This design was run with a modified .lib file in place of the original IHP SG13G2 PDK's. Gate delays, capacitances and power were changed (see the excerpt below), so these are not the results of the original IHP SG13G2. The PDK's .lef, .gds and wire RC files are unchanged.

--- src/rtl/pipeline_hazard_ctrl.sv ---
// Front-end hazard sequencer for the 5-stage RISC-V pipeline: PC enable, IF/ID
// stall/flush, ID/EX bubble and back-end hold, plus saturating stall/flush counters.
module pipeline_hazard_ctrl #(
    parameter int REG_ADDR_WIDTH = 5,
    parameter int CNT_WIDTH      = 16
) (
    input  logic                      clk,
    input  logic                      rst,
    input  logic                      cpu_en,
    input  logic [REG_ADDR_WIDTH-1:0] id_rs1,
    input  logic [REG_ADDR_WIDTH-1:0] id_rs2,
    input  logic                      id_use_rs1,
    input  logic                      id_use_rs2,
    input  logic                      ex_mem_read,
    input  logic [REG_ADDR_WIDTH-1:0] ex_rd,
    input  logic                      ex_redirect,
    input  logic                      imem_ready,
    input  logic                      dmem_req,
    input  logic                      dmem_ready,
    output logic                      pc_en,
    output logic                      if_id_stall,
    output logic                      if_id_flush,
    output logic                      id_ex_bubble,
    output logic                      back_stall,
    output logic [CNT_WIDTH-1:0]      stall_cnt,
    output logic [CNT_WIDTH-1:0]      flush_cnt,
    output logic [1:0]                dbg_state
);

    typedef enum logic [1:0] {
        S_HALT  = 2'd0,
        S_RUN   = 2'd1,
        S_DWAIT = 2'd2,
        S_IWAIT = 2'd3
    } state_e;

    state_e               state_q, state_d;
    logic [CNT_WIDTH-1:0] stall_cnt_q, stall_cnt_d;
    logic [CNT_WIDTH-1:0] flush_cnt_q, flush_cnt_d;

    logic load_use;
    logic dmem_wait;
    logic eval_en;
    logic eval_dmem;
    logic count_en;

    localparam logic [CNT_WIDTH-1:0] CNT_ONE = {{(CNT_WIDTH-1){1'b0}}, 1'b1};
    localparam logic [CNT_WIDTH-1:0] CNT_MAX = {CNT_WIDTH{1'b1}};

    // Memory handshakes: a request is outstanding while *_ready is low; the
    // cycle in which ready is high completes it and releases the hold in that cycle.
    assign dmem_wait = dmem_req & ~dmem_ready;
    assign load_use  = ex_mem_read & (ex_rd != '0) &
                       ((id_use_rs1 & (id_rs1 == ex_rd)) |
                        (id_use_rs2 & (id_rs2 == ex_rd)));

    always_ff @(posedge clk or negedge rst) begin
        if (!rst) begin
            state_q     <= S_HALT;
            stall_cnt_q <= '0;
            flush_cnt_q <= '0;
        end else begin
            state_q     <= state_d;
            stall_cnt_q <= stall_cnt_d;
            flush_cnt_q <= flush_cnt_d;
        end
    end

    always_comb begin
        state_d = state_q;
        case (state_q)
            S_HALT:  if (cpu_en) state_d = S_RUN;
            S_RUN: begin
                if (!cpu_en)
                    state_d = S_HALT;
                else if (dmem_wait)
                    state_d = S_DWAIT;
                else if (!ex_redirect && !load_use && !imem_ready)
                    state_d = S_IWAIT;
            end
            // An outstanding data access must complete even when the core is disabled.
            S_DWAIT: if (dmem_ready) state_d = cpu_en ? S_RUN : S_HALT;
            S_IWAIT: begin
                if (!cpu_en)
                    state_d = S_HALT;
                else if (imem_ready)
                    state_d = dmem_wait ? S_DWAIT : S_RUN;
            end
            default: state_d = S_HALT;
        endcase
    end

    always_comb begin
        pc_en        = 1'b0;
        if_id_stall  = 1'b0;
        if_id_flush  = 1'b0;
        id_ex_bubble = 1'b0;
        back_stall   = 1'b0;
        eval_en      = 1'b0;
        eval_dmem    = 1'b0;
        case (state_q)
            S_RUN: begin
                if (!cpu_en) if_id_stall = 1'b1;
                else begin
                    eval_en   = 1'b1;
                    eval_dmem = 1'b1;
                end
            end
            S_DWAIT: begin
                if (!dmem_ready) begin
                    back_stall  = 1'b1;
                    if_id_stall = 1'b1;
                end else if (!cpu_en) begin
                    if_id_stall = 1'b1;
                end else begin
                    eval_en = 1'b1;
                end
            end
            S_IWAIT: begin
                if (!cpu_en) begin
                    if_id_stall = 1'b1;
                end else if (!imem_ready) begin
                    if_id_flush  = 1'b1;
                    id_ex_bubble = ex_redirect;
                end else begin
                    eval_en   = 1'b1;
                    eval_dmem = 1'b1;
                end
            end
            default: if_id_stall = 1'b1;
        endcase

        if (eval_en) begin
            if (eval_dmem && dmem_wait) begin
                back_stall  = 1'b1;
                if_id_stall = 1'b1;
            end else if (ex_redirect) begin
                if_id_flush  = 1'b1;
                id_ex_bubble = 1'b1;
                pc_en        = 1'b1;
            end else if (load_use) begin
                if_id_stall  = 1'b1;
                id_ex_bubble = 1'b1;
            end else if (!imem_ready) begin
                if_id_flush = 1'b1;
            end else begin
                pc_en = 1'b1;
            end
        end
    end

    // The idle hold in HALT is not a hazard stall, so it is not counted.
    assign count_en = cpu_en & (state_q != S_HALT);

    always_comb begin
        stall_cnt_d = stall_cnt_q;
        flush_cnt_d = flush_cnt_q;
        if (count_en && if_id_stall && stall_cnt_q != CNT_MAX)
            stall_cnt_d = stall_cnt_q + CNT_ONE;
        if (count_en && if_id_flush && flush_cnt_q != CNT_MAX)
            flush_cnt_d = flush_cnt_q + CNT_ONE;
    end

    assign stall_cnt = stall_cnt_q;
    assign flush_cnt = flush_cnt_q;
    assign dbg_state = state_q;

endmodule

--- config.mk ---
export PLATFORM = ihp-sg13g2
export DESIGN_NAME = pipeline_hazard_ctrl
export DESIGN_NICKNAME = d
export VERILOG_FILES = /design/src/rtl/pipeline_hazard_ctrl.sv
export SDC_FILE = /design/constraint.sdc
export NUM_CORES = 1
export LEC_CHECK = 0
export BUFFER_PORTS_ARGS = -buffer_cell sg13g2_buf_2
export CAP_MARGIN = 5
export CORE_MARGIN = 30
export CORE_UTILIZATION = 40
export CTS_CLUSTER_DIAMETER = 150
export DETAILED_ROUTE_END_ITERATION = 16
export LIB_FILES = /design/modified/sg13g2_stdcell_typ_1p20V_25C.lib
export SLEW_MARGIN = 20
export SYNTH_ARGS = -nofsm -noshare
export SYNTH_HDL_FRONTEND = slang
export SYNTH_SLANG_ARGS = --single-unit
--- constraint.sdc ---
create_clock -name clk -period 1.15 [get_ports clk]
set_input_delay 0.23 -clock clk [delete_from_list [all_inputs] [get_ports clk]]
set_output_delay 0.23 -clock clk [all_outputs]
set_load 0.05 [all_outputs]
--- ihp-sg13g2_excerpts/config.mk ---
# From ihp-sg13g2/config.mk (excerpt)
# The design's config.mk overrides what is set with ?=.
export DONT_USE_CELLS += \
sg13g2_lgcp_1 \
sg13g2_sighold \
sg13g2_slgcp_1 \
sg13g2_dfrbp_2
export CORE_MARGIN ?= 17.5
export PLACE_DENSITY ?= 0.65
export MIN_ROUTING_LAYER    ?= Metal2
export MAX_ROUTING_LAYER    ?= Metal5
--- ihp-sg13g2_excerpts/tech.lef ---
# From ihp-sg13g2/lef/sg13g2_tech.lef (excerpt)
LAYER Metal1
  TYPE ROUTING ;
  DIRECTION HORIZONTAL ;
  PITCH 0.42 ;
  WIDTH 0.16 ;
END Metal1
LAYER Metal2
  TYPE ROUTING ;
  DIRECTION VERTICAL ;
  PITCH 0.48 ;
  WIDTH 0.20 ;
END Metal2
LAYER Metal3
  TYPE ROUTING ;
  DIRECTION HORIZONTAL ;
  PITCH 0.42 ;
  WIDTH 0.20 ;
END Metal3
LAYER Metal4
  TYPE ROUTING ;
  DIRECTION VERTICAL ;
  PITCH 0.48 ;
  WIDTH 0.20 ;
END Metal4
LAYER Metal5
  TYPE ROUTING ;
  DIRECTION HORIZONTAL ;
  PITCH 0.42 ;
  WIDTH 0.20 ;
END Metal5
# From ihp-sg13g2/lef/sg13g2_stdcell.lef (excerpt)
SITE CoreSite
  CLASS CORE ;
  SIZE 0.48 BY 3.78 ;
END CoreSite
--- ihp-sg13g2_excerpts/setRC.tcl ---
# From ihp-sg13g2/setRC.tcl (excerpt)
# Resistance in kohm and capacitance in pF, per um of wire. Final timing uses extracted values instead.
set_layer_rc -layer Metal2 -resistance 2.53519E-03 -capacitance 1.69121E-04
set_layer_rc -layer Metal3 -resistance 1.54329E-03 -capacitance 1.82832E-04
set_layer_rc -layer Metal4 -resistance 6.31424E-04 -capacitance 1.66454E-04
set_layer_rc -layer Metal5 -resistance 6.84051E-04 -capacitance 8.57431E-05
set_wire_rc -signal -resistance 2.07259E-03 -capacitance 1.73072E-04
set_wire_rc -clock -resistance 2.48603E-03 -capacitance 1.44812E-04
--- ihp-sg13g2_excerpts/modified/cells.lib ---
/* Modified .lib (not the original IHP SG13G2 values) */
/* An excerpt, not the whole library; the values are the modified ones that the flow read. Cells:
   for some kinds of gate, the type with the most instances after synthesis of the first run. It
   also covers part of the worst setup path after synthesis of the first run. Delay tables are given
   for some arcs of that path, cut to the rows and columns near its slews and loads. The other
   tables are samples, cut to their first index points. Other cells, attributes and tables are
   omitted. */
/* /design/modified/sg13g2_stdcell_typ_1p20V_25C.lib (modified) */
library (sg13g2_stdcell_typ_1p20V_25C) {
  delay_model : table_lookup;
  capacitive_load_unit (1,pf);
  leakage_power_unit : "1pW";
  time_unit : "1ns";
  voltage_unit : "1V";
  nom_voltage : 1.2;
  power_lut_template (POWER_7x7ds1) {
    variable_1 : input_transition_time;
    variable_2 : total_output_net_capacitance;
  }
  lu_table_template (TIMING_DELAY_7x7ds1) {
    variable_1 : input_net_transition;
    variable_2 : total_output_net_capacitance;
  }
  power_lut_template (passive_POWER_7x1ds1) {
    variable_1 : input_transition_time;
  }
  cell (sg13g2_a21oi_1) {
    area : 9.072;
    cell_leakage_power : 84.713;
    pin (Y) {
      direction : "output";
      function : "!((A1*A2)+B1)";
      timing () {
        related_pin : "A2";
        timing_sense : negative_unate;
        timing_type : combinational;
        cell_fall (TIMING_DELAY_7x7ds1) {
          index_1 ("0.0966, 0.174");
          index_2 ("0.001, 0.0234, 0.039");
          values ( \
            "0.0478666, 0.115885, 0.158482", \
            "0.0603609, 0.137229, 0.181541" \
          );
        }
      }
    }
    pin (A1) {
      direction : "input";
      capacitance : 0.00241114;
      rise_capacitance : 0.00238874;
      fall_capacitance : 0.00243354;
    }
    pin (A2) {
      direction : "input";
      capacitance : 0.00243959;
      rise_capacitance : 0.00247666;
      fall_capacitance : 0.00240253;
    }
    pin (B1) {
      direction : "input";
      capacitance : 0.00230263;
      rise_capacitance : 0.00235904;
      fall_capacitance : 0.00224623;
    }
  }
  cell (sg13g2_and2_1) {
    area : 9.072;
    cell_leakage_power : 115.592;
    pin (X) {
      direction : "output";
      function : "(A*B)";
      timing () {
        related_pin : "A";
        timing_sense : positive_unate;
        timing_type : combinational;
        cell_rise (TIMING_DELAY_7x7ds1) {
          index_1 ("0.0186, 0.0966");
          index_2 ("0.001, 0.0234, 0.039");
          values ( \
            "0.0397785, 0.0810492, 0.107271", \
            "0.0590923, 0.100947, 0.127123" \
          );
        }
      }
    }
    pin (A) {
      direction : "input";
      capacitance : 0.00236458;
      rise_capacitance : 0.00236626;
      fall_capacitance : 0.00236289;
    }
    pin (B) {
      direction : "input";
      capacitance : 0.00235859;
      rise_capacitance : 0.00240823;
      fall_capacitance : 0.00230895;
    }
  }
  cell (sg13g2_buf_4) {
    area : 14.5152;
    cell_leakage_power : 479.043;
    pin (X) {
      direction : "output";
      function : "A";
      timing () {
        related_pin : "A";
        timing_sense : positive_unate;
        timing_type : combinational;
        cell_rise (TIMING_DELAY_7x7ds1) {
          index_1 ("0.174, 0.3294");
          index_2 ("0.001, 0.0936");
          values ( \
            "0.106552, 0.166", \
            "0.139512, 0.202985" \
          );
        }
      }
    }
    pin (A) {
      direction : "input";
      capacitance : 0.00266555;
      rise_capacitance : 0.00277862;
      fall_capacitance : 0.00255248;
    }
  }
  cell (sg13g2_dfrbpq_1) {
    area : 48.9888;
    cell_leakage_power : 602.409;
    pin (Q) {
      direction : "output";
      function : "IQ";
      timing () {
        related_pin : "CLK";
        timing_sense : non_unate;
        timing_type : rising_edge;
        cell_rise (TIMING_DELAY_7x7ds1) {
          index_1 ("0.0186, 0.0966");
          index_2 ("0.0234, 0.039, 0.0648");
          values ( \
            "0.234849, 0.280764, 0.356947", \
            "0.275284, 0.321322, 0.397125" \
          );
        }
      }
    }
    pin (CLK) {
      direction : "input";
      capacitance : 0.00279738;
      rise_capacitance : 0.00299904;
      fall_capacitance : 0.0025621;
      internal_power () {
        rise_power (passive_POWER_7x1ds1) {
          index_1 ("0.0186, 0.0966");
          values ( \
            "0.00961072, 0.00927463" \
          );
        }
      }
    }
    pin (D) {
      direction : "input";
      capacitance : 0.00143382;
      rise_capacitance : 0.00142363;
      fall_capacitance : 0.00144402;
    }
    pin (RESET_B) {
      direction : "input";
      capacitance : 0.00513753;
      rise_capacitance : 0.00514756;
      fall_capacitance : 0.00512916;
    }
    ff (IQ,IQN) {
      clear : "RESET_B'";
      clocked_on : "CLK";
      next_state : "D";
    }
  }
  cell (sg13g2_inv_1) {
    area : 5.4432;
    cell_leakage_power : 89.4645;
    pin (Y) {
      direction : "output";
      function : "!(A)";
      timing () {
        related_pin : "A";
        timing_sense : negative_unate;
        timing_type : combinational;
        cell_rise (TIMING_DELAY_7x7ds1) {
          index_1 ("0.0186, 0.0966, 0.174");
          index_2 ("0.001, 0.0234");
          values ( \
            "0.0170687, 0.0704644", \
            "0.0330617, 0.105725", \
            "0.0410512, 0.133655" \
          );
        }
      }
    }
    pin (A) {
      direction : "input";
      capacitance : 0.00237998;
      rise_capacitance : 0.00242294;
      fall_capacitance : 0.00233704;
    }
  }
  cell (sg13g2_mux2_1) {
    area : 18.144;
    cell_leakage_power : 322.704;
    pin (X) {
      direction : "output";
      function : "(!S*A0)+(S*A1)";
      timing () {
        related_pin : "A0";
        timing_sense : positive_unate;
        timing_type : combinational;
        cell_rise (TIMING_DELAY_7x7ds1) {
          index_1 ("0.0186, 0.0966");
          index_2 ("0.001, 0.0234, 0.039");
          values ( \
            "0.0824283, 0.156109, 0.202423", \
            "0.119481, 0.193509, 0.239924" \
          );
        }
      }
    }
    pin (A0) {
      direction : "input";
      capacitance : 0.00269713;
      rise_capacitance : 0.00273832;
      fall_capacitance : 0.00265594;
    }
    pin (A1) {
      direction : "input";
      capacitance : 0.00279807;
      rise_capacitance : 0.00283909;
      fall_capacitance : 0.00275705;
    }
    pin (S) {
      direction : "input";
      capacitance : 0.0048988;
      rise_capacitance : 0.00494369;
      fall_capacitance : 0.00485391;
    }
  }
  cell (sg13g2_nand3_1) {
    area : 9.072;
    cell_leakage_power : 69.7478;
    pin (Y) {
      direction : "output";
      function : "!(A*B*C)";
      timing () {
        related_pin : "A";
        timing_sense : negative_unate;
        timing_type : combinational;
        cell_rise (TIMING_DELAY_7x7ds1) {
          index_1 ("0.0186, 0.0966, 0.174");
          index_2 ("0.001, 0.0234, 0.039");
          values ( \
            "0.0146026, 0.0509507, 0.0755968", \
            "0.0280977, 0.0754498, 0.100888", \
            "0.0347942, 0.0949181, 0.123288" \
          );
        }
      }
      internal_power () {
        related_pin : "C";
        rise_power (POWER_7x7ds1) {
          index_1 ("0.0186, 0.0966, 0.174");
          index_2 ("0.001, 0.0234");
          values ( \
            "0.00277076, 0.0027848", \
            "0.00252063, 0.0026591", \
            "0.00259119, 0.00259265" \
          );
        }
      }
    }
    pin (A) {
      direction : "input";
      capacitance : 0.00204464;
      rise_capacitance : 0.00207018;
      fall_capacitance : 0.0020191;
    }
    pin (B) {
      direction : "input";
      capacitance : 0.00213674;
      rise_capacitance : 0.00221159;
      fall_capacitance : 0.00206189;
    }
    pin (C) {
      direction : "input";
      capacitance : 0.00211521;
      rise_capacitance : 0.00220118;
      fall_capacitance : 0.00202924;
    }
  }
  cell (sg13g2_nor2_1) {
    area : 7.2576;
    cell_leakage_power : 68.8265;
    pin (Y) {
      direction : "output";
      function : "!(A+B)";
    }
    pin (A) {
      direction : "input";
      capacitance : 0.00228051;
      rise_capacitance : 0.00225914;
      fall_capacitance : 0.00230189;
    }
    pin (B) {
      direction : "input";
      capacitance : 0.00218929;
      rise_capacitance : 0.00224458;
      fall_capacitance : 0.00213401;
    }
  }
  cell (sg13g2_nor2b_1) {
    area : 9.072;
    pin (Y) {
      direction : "output";
      function : "!(A+!B_N)";
      timing () {
        related_pin : "B_N";
        timing_sense : positive_unate;
        timing_type : combinational;
        cell_rise (TIMING_DELAY_7x7ds1) {
          index_1 ("0.0186, 0.0966, 0.174");
          index_2 ("0.001, 0.0234");
          values ( \
            "0.069015, 0.195071", \
            "0.101212, 0.227506", \
            "0.121909, 0.248377" \
          );
        }
      }
    }
    pin (A) {
      direction : "input";
      capacitance : 0.00219261;
      rise_capacitance : 0.00224803;
      fall_capacitance : 0.00213718;
    }
    pin (B_N) {
      direction : "input";
      capacitance : 0.00169945;
      rise_capacitance : 0.0017221;
      fall_capacitance : 0.0016768;
    }
  }
  cell (sg13g2_nor3_1) {
    area : 9.072;
    pin (Y) {
      direction : "output";
      function : "!(A+B+C)";
      timing () {
        related_pin : "C";
        timing_sense : negative_unate;
        timing_type : combinational;
        cell_rise (TIMING_DELAY_7x7ds1) {
          index_1 ("0.0186, 0.0966");
          index_2 ("0.001, 0.0234");
          values ( \
            "0.0527712, 0.245667", \
            "0.0767309, 0.273907" \
          );
        }
      }
    }
    pin (A) {
      direction : "input";
      capacitance : 0.00225823;
      rise_capacitance : 0.0022276;
      fall_capacitance : 0.00228886;
    }
    pin (B) {
      direction : "input";
      capacitance : 0.00226669;
      rise_capacitance : 0.00225949;
      fall_capacitance : 0.00227391;
    }
    pin (C) {
      direction : "input";
      capacitance : 0.00217407;
      rise_capacitance : 0.00223214;
      fall_capacitance : 0.002116;
    }
  }
  cell (sg13g2_o21ai_1) {
    area : 9.072;
    cell_leakage_power : 144.37;
    pin (Y) {
      direction : "output";
      function : "!((A1+A2)*B1)";
      timing () {
        related_pin : "A2";
        timing_sense : negative_unate;
        timing_type : combinational;
        cell_fall (TIMING_DELAY_7x7ds1) {
          index_1 ("0.0186, 0.0966");
          index_2 ("0.001, 0.0234");
          values ( \
            "0.0243799, 0.0828773", \
            "0.0387907, 0.104619" \
          );
        }
      }
    }
    pin (A1) {
      direction : "input";
      capacitance : 0.0028321;
      rise_capacitance : 0.00290991;
      fall_capacitance : 0.00275429;
    }
    pin (A2) {
      direction : "input";
      capacitance : 0.0028061;
      rise_capacitance : 0.00296313;
      fall_capacitance : 0.00264907;
    }
    pin (B1) {
      direction : "input";
      capacitance : 0.00269609;
      rise_capacitance : 0.00277168;
      fall_capacitance : 0.0026205;
    }
  }
  cell (sg13g2_or4_1) {
    area : 14.5152;
    cell_leakage_power : 171.27;
    pin (X) {
      direction : "output";
      function : "(A+B+C+D)";
      timing () {
        related_pin : "A";
        timing_sense : positive_unate;
        timing_type : combinational;
        cell_rise (TIMING_DELAY_7x7ds1) {
          index_1 ("0.0186, 0.0966");
          index_2 ("0.001, 0.0234");
          values ( \
            "0.055391, 0.112497", \
            "0.0907166, 0.147697" \
          );
        }
      }
    }
    pin (A) {
      direction : "input";
      capacitance : 0.00201852;
      rise_capacitance : 0.0020288;
      fall_capacitance : 0.00200825;
    }
    pin (B) {
      direction : "input";
      capacitance : 0.00194778;
      rise_capacitance : 0.00197516;
      fall_capacitance : 0.00192041;
    }
    pin (C) {
      direction : "input";
      capacitance : 0.00192222;
      rise_capacitance : 0.00196199;
      fall_capacitance : 0.00188247;
    }
    pin (D) {
      direction : "input";
      capacitance : 0.00185819;
      rise_capacitance : 0.00193952;
      fall_capacitance : 0.00177685;
    }
  }
  cell (sg13g2_xnor2_1) {
    area : 14.5152;
    cell_leakage_power : 278.517;
    pin (Y) {
      direction : "output";
      function : "!(A^B)";
      timing () {
        related_pin : "A";
        timing_sense : non_unate;
        timing_type : combinational;
        cell_rise (TIMING_DELAY_7x7ds1) {
          index_1 ("0.0186, 0.0966, 0.174");
          index_2 ("0.001, 0.0234");
          values ( \
            "0.0369893, 0.126762", \
            "0.0557177, 0.148636", \
            "0.0673521, 0.16753" \
          );
        }
      }
      internal_power () {
        related_pin : "B";
        rise_power (POWER_7x7ds1) {
          index_1 ("0.0186, 0.0966");
          index_2 ("0.001, 0.0234");
          values ( \
            "0.0132843, 0.0132291", \
            "0.0127212, 0.0129845" \
          );
        }
      }
    }
    pin (A) {
      direction : "input";
      capacitance : 0.00522826;
      rise_capacitance : 0.00525913;
      fall_capacitance : 0.0051974;
    }
    pin (B) {
      direction : "input";
      capacitance : 0.00473213;
      rise_capacitance : 0.00475194;
      fall_capacitance : 0.00471232;
    }
  }
}
# results with the modified .lib
Use of the excerpt's cells after synthesis of the first run
{"cell_type": "dfrbpq_1", "count": 34, "total_area_um2": 1665.6}
{"cell_type": "xnor2_1", "count": 19, "total_area_um2": 275.8}
{"cell_type": "inv_1", "count": 17, "total_area_um2": 92.5}
{"cell_type": "nand3_1", "count": 13, "total_area_um2": 117.9}
{"cell_type": "o21ai_1", "count": 13, "total_area_um2": 117.9}
{"cell_type": "nor2_1", "count": 10, "total_area_um2": 72.6}
{"cell_type": "and2_1", "count": 9, "total_area_um2": 81.6}
{"cell_type": "nor3_1", "count": 7, "total_area_um2": 63.5}
{"cell_type": "a21oi_1", "count": 5, "total_area_um2": 45.4}
{"cell_type": "nor2b_1", "count": 4, "total_area_um2": 36.3}
{"cell_type": "mux2_1", "count": 3, "total_area_um2": 54.4}
{"cell_type": "buf_4", "count": 3, "total_area_um2": 43.5}
{"cell_type": "or4_1", "count": 3, "total_area_um2": 43.5}
{"cell_type": "types not in the excerpt (17)", "count": 65, "total_area_um2": 761.9}
{"cell_type": "total", "count": 205, "total_area_um2": 3472.6}

Cell delays on the worst setup path before layout of the first run
Ideal clock, no wire load.
{"block": "synth_launch", "path_kind": "reg2out", "launch_clk_at_ns": 0.0000}
{"cell_type": "dfrbpq_1", "arc": "CLK->Q", "edges": "rise->rise", "input_transition_ns": 0.0000, "load_pF": 0.0528, "cell_delay_ns": 0.3118}
{"cell_type": "buf_4", "arc": "A->X", "edges": "rise->rise", "input_transition_ns": 0.2341, "load_pF": 0.0235, "cell_delay_ns": 0.1341}
{"cell_type": "nor2b_1", "arc": "B_N->Y", "edges": "rise->rise", "input_transition_ns": 0.0373, "load_pF": 0.0030, "cell_delay_ns": 0.0878}
{"cell_type": "o21ai_1", "arc": "A2->Y", "edges": "rise->fall", "input_transition_ns": 0.0421, "load_pF": 0.0021, "cell_delay_ns": 0.0317}
{"cell_type": "nor3_1", "arc": "C->Y", "edges": "fall->rise", "input_transition_ns": 0.0194, "load_pF": 0.0048, "cell_delay_ns": 0.0861}
{"cell_type": "a21oi_1", "arc": "A2->Y", "edges": "rise->fall", "input_transition_ns": 0.0993, "load_pF": 0.0021, "cell_delay_ns": 0.0518}
{"cell_type": "nor2b_1", "arc": "A->Y", "edges": "fall->rise", "input_transition_ns": 0.0294, "load_pF": 0.0500, "cell_delay_ns": 0.3134}
{"block": "synth_capture", "t_arrival_ns": 1.0167, "required_time_ns": 0.9200, "path_slack_ns": -0.0967}

# results with the modified .lib
==> flow_metrics.env, run 1 <==
export IMPL_status="complete, no violations"
export IMPL_io_buffer_count=63
export IMPL_grt_pass1_wl_um=11060
export IMPL_cts_made_buffers=9
export IMPL_wl_per_cell_um=24.96
export IMPL_hold_viol_final=0
export IMPL_drc=0
export IMPL_relSlewSlack_pct=93.98
export IMPL_routabilityCongestion=0.5390
export IMPL_ys_seq_elements=34
export IMPL_grt_pass1_vias=1724
export IMPL_drv_fanout=0
export IMPL_final_common_cell="buf_2"
export IMPL_p_leak_uw=0.2689
export IMPL_syn_area_um2=3473
export IMPL_layout_drive_gt1_share_pct=31.25
export IMPL_dieWidth_um=153.2
export IMPL_fp_dieH_um=153.2
export IMPL_worst_slew_pin_slew_ns=0.1510
export IMPL_cp_num_buf_inv=3
export IMPL_dr_pass1_iters=4
export IMPL_final_area_um2=4431
export IMPL_grt_max_degree=9
export IMPL_grt_metal4_usage_pct=0
export IMPL_synth_main_ff_cell="dfrbpq_1"
export IMPL_drtAntennaViolNets=0
export IMPL_drv_cap=0
export IMPL_hold_buffers=0
export IMPL_crit_path_start_kind="register"
export IMPL_vias=1682
export IMPL_dieArea_um2=23460
export IMPL_cp_top_family="simple AND/OR/NAND/NOR gates"
export IMPL_antenna_found_initial=0
export IMPL_initial_core_util_pct=41.32
export IMPL_synth_nets=230
export IMPL_power_density_nw_per_um2=865.1
export IMPL_r2r_slack_ns=0.02
export IMPL_cp_required_ns=1.17
export IMPL_clock_sinks=34
export IMPL_syn_inst=205
export IMPL_worstHoldPathType="input port to async pin"
export IMPL_timing_final_max_slew_violations=0
export IMPL_worst_path_max_delay_cell="dfrbpq_2"
export IMPL_setup_ws_ns=0.02077
export IMPL_grt_use_metal3_pct=7.035
export IMPL_fin_crit_ns=1.129
export IMPL_clock_fmax_mhz=885.6
export IMPL_cts_max_level=3
export IMPL_wl_um=7588
export IMPL_grt_usage_pct=4.270
export IMPL_dp_hpwl_um=6079
export IMPL_viasPerCell=5.533
export IMPL_grt_ovfl_total=0
export IMPL_rows=24
export IMPL_fin_skew_ns=0.002509
export IMPL_irDropWorstVdd_mv=8.291
export IMPL_final_cell_mix="buf_2 (66), dfrbpq_1 (32), buf_1 (22), xnor2_1 (19), inv_1 (17)"
export IMPL_antennaDiodeCount=0
export IMPL_timing_hold_ws_ns=0.2633
export IMPL_crit_path_max_fanout=8
export IMPL_ys_types=30
export IMPL_cts_tree="built"
export IMPL_core_area_um2=8404
export IMPL_drt_iter0_drc=66
export IMPL_cts_buffer_depth=2
export IMPL_yosys_warnings=1
export IMPL_cts_clk_slew_worst_paths_ns=0.03
export IMPL_avgSynthCellArea_um2=16.94
export IMPL_cts_root_buffer="buf_4"
export IMPL_cp_slowest_stage_delay_ns=0.21
export IMPL_crit_top_cell="buf_1"
export IMPL_post_dp_cell_area_um2=4124
export IMPL_stdcell_count=304
export IMPL_period_share_pct=98.19
export IMPL_grt_busiest_layer="Metal2"
export IMPL_clk_latency_ns=0.15
export IMPL_dpl_cell_count=281
export IMPL_n_tap_cell=0
export IMPL_crit_type="register to register"
export IMPL_setup_viol=0
export IMPL_yosysSeqAreaShare_pct=47.96
export IMPL_boundaryPins=64
export IMPL_area_delta_synth_final_pct=27.59
export IMPL_path_cells="buf_1, nand3b_1, nor2_1, or3_1, o21ai_1, buf_1, buf_1, nor3_1, xnor2_1"
export IMPL_gr_usage_metal2_pct=10.41
export IMPL_cp_data_arrival_time_ns=1.15
export IMPL_nNetsFinal=324
export IMPL_place_ws_ns=0.001083
export IMPL_endpoint_kind="register"
-- kinds of logic (layout without fill, tap and decap cells) --
group / Yosys count / after routing / synth area share [%]
compound gates: 22 / 22 / 6.058
xor+xnor: 34 / 34 / 14.21
simple gates: 90 / 90 / 25.81
flops: 34 / 34 / 47.96
buf+inv: 22 / 121 / 4.389
mux: 3 / 3 / 1.567
-- synth_stat cells (all sizes together) (5+ instances only) --
cell type	instances	share of area, %
dfrbpq	34	48
nand3	13	3.4
o21ai	13	3.4
nor2	11	2.4
a21oi	5	1.3
nand4	10	3.1
nand2	13	2.7
xor2	15	6.3
inv	17	2.7
nor3	9	2.8
xnor2	19	7.9
and2	9	2.4
buf	5	1.7
-- layer usage --
layer	wire length, um	vias to the layer above
Metal5	0	-
Metal4	99	0
Metal3	3500	26
Metal2	3988	737
Metal1	-	919
-- repair_timing --
item	CTS	global route
endpoints found under the setup margin	3	12
setup buffers	1	6
gates resized for setup	2	5
-- per-stage QoR --
| step | power (uW) | utilization [%] | setup TNS, ns |
|---|---|---|---|
| after floorplan | 2360 | - | 0 |
| after global placement | 2772 | 49.07 | 0 |
| after detailed placement | 2778 | 49.07 | 0 |
| after CTS | 3861 | 51.94 | 0 |
| after global routing | 3985 | 52.72 | -0.5821 |
| final | 3833 | 52.72 | 0 |
-- flip-flops by register name (all words and copies together) (netlist names) --
register,count
stall_cnt,16
flush_cnt,16
dbg_state,2
-- where the power goes --
part / switching (uW) / internal, uW / total (uW)
Clock: 270 / 793 / 1060
Sequential: 104 / 1610 / 1720
Combinational: 596 / 458 / 1050
-- path summary, 6_finish.rpt --
path | startpoint | endpoint | cells past startpoint
setup / recovery | dbg_state[1]$_DFFE_PN0P_ | flush_cnt[4]$_DFFE_PN0P_ | 9
setup reg to reg | dbg_state[1]$_DFFE_PN0P_ | flush_cnt[4]$_DFFE_PN0P_ | 9
min in group clk | stall_cnt[8]$_DFFE_PN0P_ | stall_cnt[8]$_DFFE_PN0P_ | 1
hold / removal | rst | flush_cnt[14]$_DFFE_PN0P_ | 1
hold reg to reg | stall_cnt[8]$_DFFE_PN0P_ | stall_cnt[8]$_DFFE_PN0P_ | 1
max in group asynchronous | rst | dbg_state[0]$_DFFE_PN0P_ | 3
-- area by class of cell --
type,instances,area [um2]
timing repair buffer,88,765.7
fill,497,3974
clock buffer,16,225.0
multi-input combinational,149,1678
sequential,34,1669
inverter,17,92.53
(Power assumes the default switching activity.)
==> inputs of run 2 (changes only) <==
Clock period 1.15 ns to 1.1 ns, I/O delays scaled along.
# results with the modified .lib
==> flow_metrics.env, run 2 (synthesis gave the netlist of run 1 again) <==
export IMPL_status="complete, no violations"
export IMPL_drc=0
export IMPL_routabilityCongestion=0.5381
export IMPL_irDropWorstVdd_mv=8.042
export IMPL_grt_ovfl_total=0
export IMPL_vias=1762
export IMPL_nFillCells=491
export IMPL_core_area_um2=8404
export IMPL_timing_final_max_slew_violations=0
export IMPL_grt_max_degree=9
export IMPL_relSlewSlack_pct=92.57
export IMPL_p_sw_share_pct=25.24
export IMPL_seqPwrFrac_pct=44.4
export IMPL_r2r_slack_ns=0.07
export IMPL_p_clk_share_pct=27.1
export IMPL_fin_skew_ns=0.001716
export IMPL_p_int_uw=3002
export IMPL_worstHoldPathType="input port to register"
export IMPL_grt_pass1_vias=1768
export IMPL_r2r_end="stall_cnt[7]$_DFFE_PN0P_"
export IMPL_r2r_cells=8
export IMPL_cts_clk_slew_worst_paths_ns=0.03
export IMPL_boundaryPins=64
export IMPL_crit_path_start_kind="register"
export IMPL_crit_path_max_fanout=4
export IMPL_hold_viol_final=0
export IMPL_setup_ws_ns=0.04428
export IMPL_dieArea_um2=23460
export IMPL_clock_sinks=34
export IMPL_r2r_start="dbg_state[1]$_DFFE_PN0P_"
export IMPL_antenna_found_initial=0
export IMPL_layout_drive_gt1_share_pct=30.03
export IMPL_drtAntennaViolNets=0
export IMPL_drv_fanout=0
export IMPL_dr_pass1_iters=4
export IMPL_period_share_pct=95.97
export IMPL_area_delta_synth_final_pct=30.25
export IMPL_detail_route_wirelength_metal2_um=4303
export IMPL_p_sw_uw=1013
export IMPL_cts_made_buffers=9
export IMPL_n_tap_cell=0
export IMPL_cp_data_arrival_time_ns=0.84
export IMPL_hold_buffers=0
export IMPL_grt_pass1_wl_um=11650
export IMPL_cp_required_ns=0.88
export IMPL_viasPerCell=5.629
export IMPL_cts_tree="built"
export IMPL_wl_um=7876
export IMPL_hp_start="cpu_en"
export IMPL_endpoint_kind="output port"
export IMPL_place_ws_ns=-0.02237
export IMPL_wl_metal3_um=3482
export IMPL_final_common_cell="buf_2"
export IMPL_p_comb_share_pct=28.5
export IMPL_min_path_cells=3
export IMPL_dieWidth_um=153.2
export IMPL_cts_max_level=3
export IMPL_clk_latency_ns=0.15
export IMPL_final_area_um2=4523
export IMPL_hold_end="dbg_state[0]$_DFFE_PN0P_"
export IMPL_wl_per_cell_um=25.16
export IMPL_io_buffer_count=63
export IMPL_drv_cap=0
export IMPL_nNetsFinal=334
export IMPL_worst_slew_pin_slew_ns=0.1862
export IMPL_rows=24
export IMPL_final_core_util_pct=53.82
export IMPL_fp_dieH_um=153.2
export IMPL_fin_crit_ns=1.056
export IMPL_power_density_nw_per_um2=887.8
export IMPL_wl_metal4_um=89
export IMPL_grt_usage_pct=4.509
export IMPL_post_dp_cell_area_um2=4199
export IMPL_cts_root_buffer="buf_4"
export IMPL_dp_hpwl_um=6471
export IMPL_antennaDiodeCount=0
export IMPL_initial_core_util_pct=41.32
export IMPL_p_leak_uw=0.2650
export IMPL_cts_buffer_depth=2
export IMPL_drt_iter0_drc=118
export IMPL_setup_viol=0
export IMPL_crit_type="register to output port"
export IMPL_final_cell_mix="buf_2 (61), dfrbpq_1 (32), buf_1 (32), xnor2_1 (19), buf_4 (19)"
export IMPL_clock_fmax_mhz=947.2
## run 2: per-stage QoR
step	hold slack [ns]	TNS (ns)	std cells	total power, uW
floorplan	0.3228	0	205	2468
global placement	0.2673	0	291	2909
detailed placement	0.2708	-0.07197	291	2924
CTS	0.2357	0	306	4027
global route	0.2530	-0.04945	313	4172
finish	0.2578	0	313	4016
## run 2: timing repair
item	4_1_cts	5_1_grt
endpoints found under the hold margin	0	0
gates resized for setup	4	7
endpoints found under the setup margin	2	4
setup buffers	0	7
pin swaps	0	3
gates cloned	0	0
## run 2: layout make-up
| cell class | count | area (um2) | area share (%) |
|---|---|---|---|
| clock buffer | 15 | 217.7 | 4.813 |
| inverter | 17 | 92.53 | 2.046 |
| multi-input combinational | 149 | 1677 | 37.06 |
| sequential | 34 | 1669 | 36.90 |
| timing repair buffer | 98 | 867.3 | 19.17 |
## run 2: critical path, cell delays in order (launching register included)
cell and delay [ns]:
dfrbpq_2 0.20, buf_1 0.07, and2_1 0.05, o21ai_1 0.04
or4_1 0.16, o21ai_1 0.06, buf_4 0.10
## run 2: worst max path at each step
stage                        startpoint                  endpoint  depth (start not counted)  slack (ns)
6_report       dbg_state[1]$_DFFE_PN0P_               if_id_stall                          6        0.04
2_1_floorplan  stall_cnt[2]$_DFFE_PN0P_  stall_cnt[6]$_DFFE_PN0P_                          7        0.04
5_1_grt        dbg_state[1]$_DFFE_PN0P_               if_id_stall                          6       -0.02
3_3_place_gp                   ex_rd[2]  flush_cnt[1]$_DFFE_PN0P_                         10        0.01
3_5_place_dp                   ex_rd[2]  flush_cnt[1]$_DFFE_PN0P_                         10       -0.02
4_1_cts        dbg_state[1]$_DFFE_PN0P_               if_id_flush                          7       0.004
## run 2: metal layers
metal   vias to the layer above  share of wire, %  global-route usage (%)
Metal1                      943                 -                       -
Metal2                      790                55                   11.27
Metal3                       29                44                   7.213
Metal4                        0               1.1                       0
Metal5                        -                 0                       0
## run 2: power by group through the flow
stage / Combinational [uW] / Sequential [uW] / Clock (uW)
after detailed placement: 1130 / 1800 / 0
after global routing: 1210 / 1800 / 1160
after global placement: 1120 / 1790 / 0
after CTS: 1140 / 1780 / 1110
final: 1150 / 1780 / 1090
after floorplan: 321 / 2150 / 0
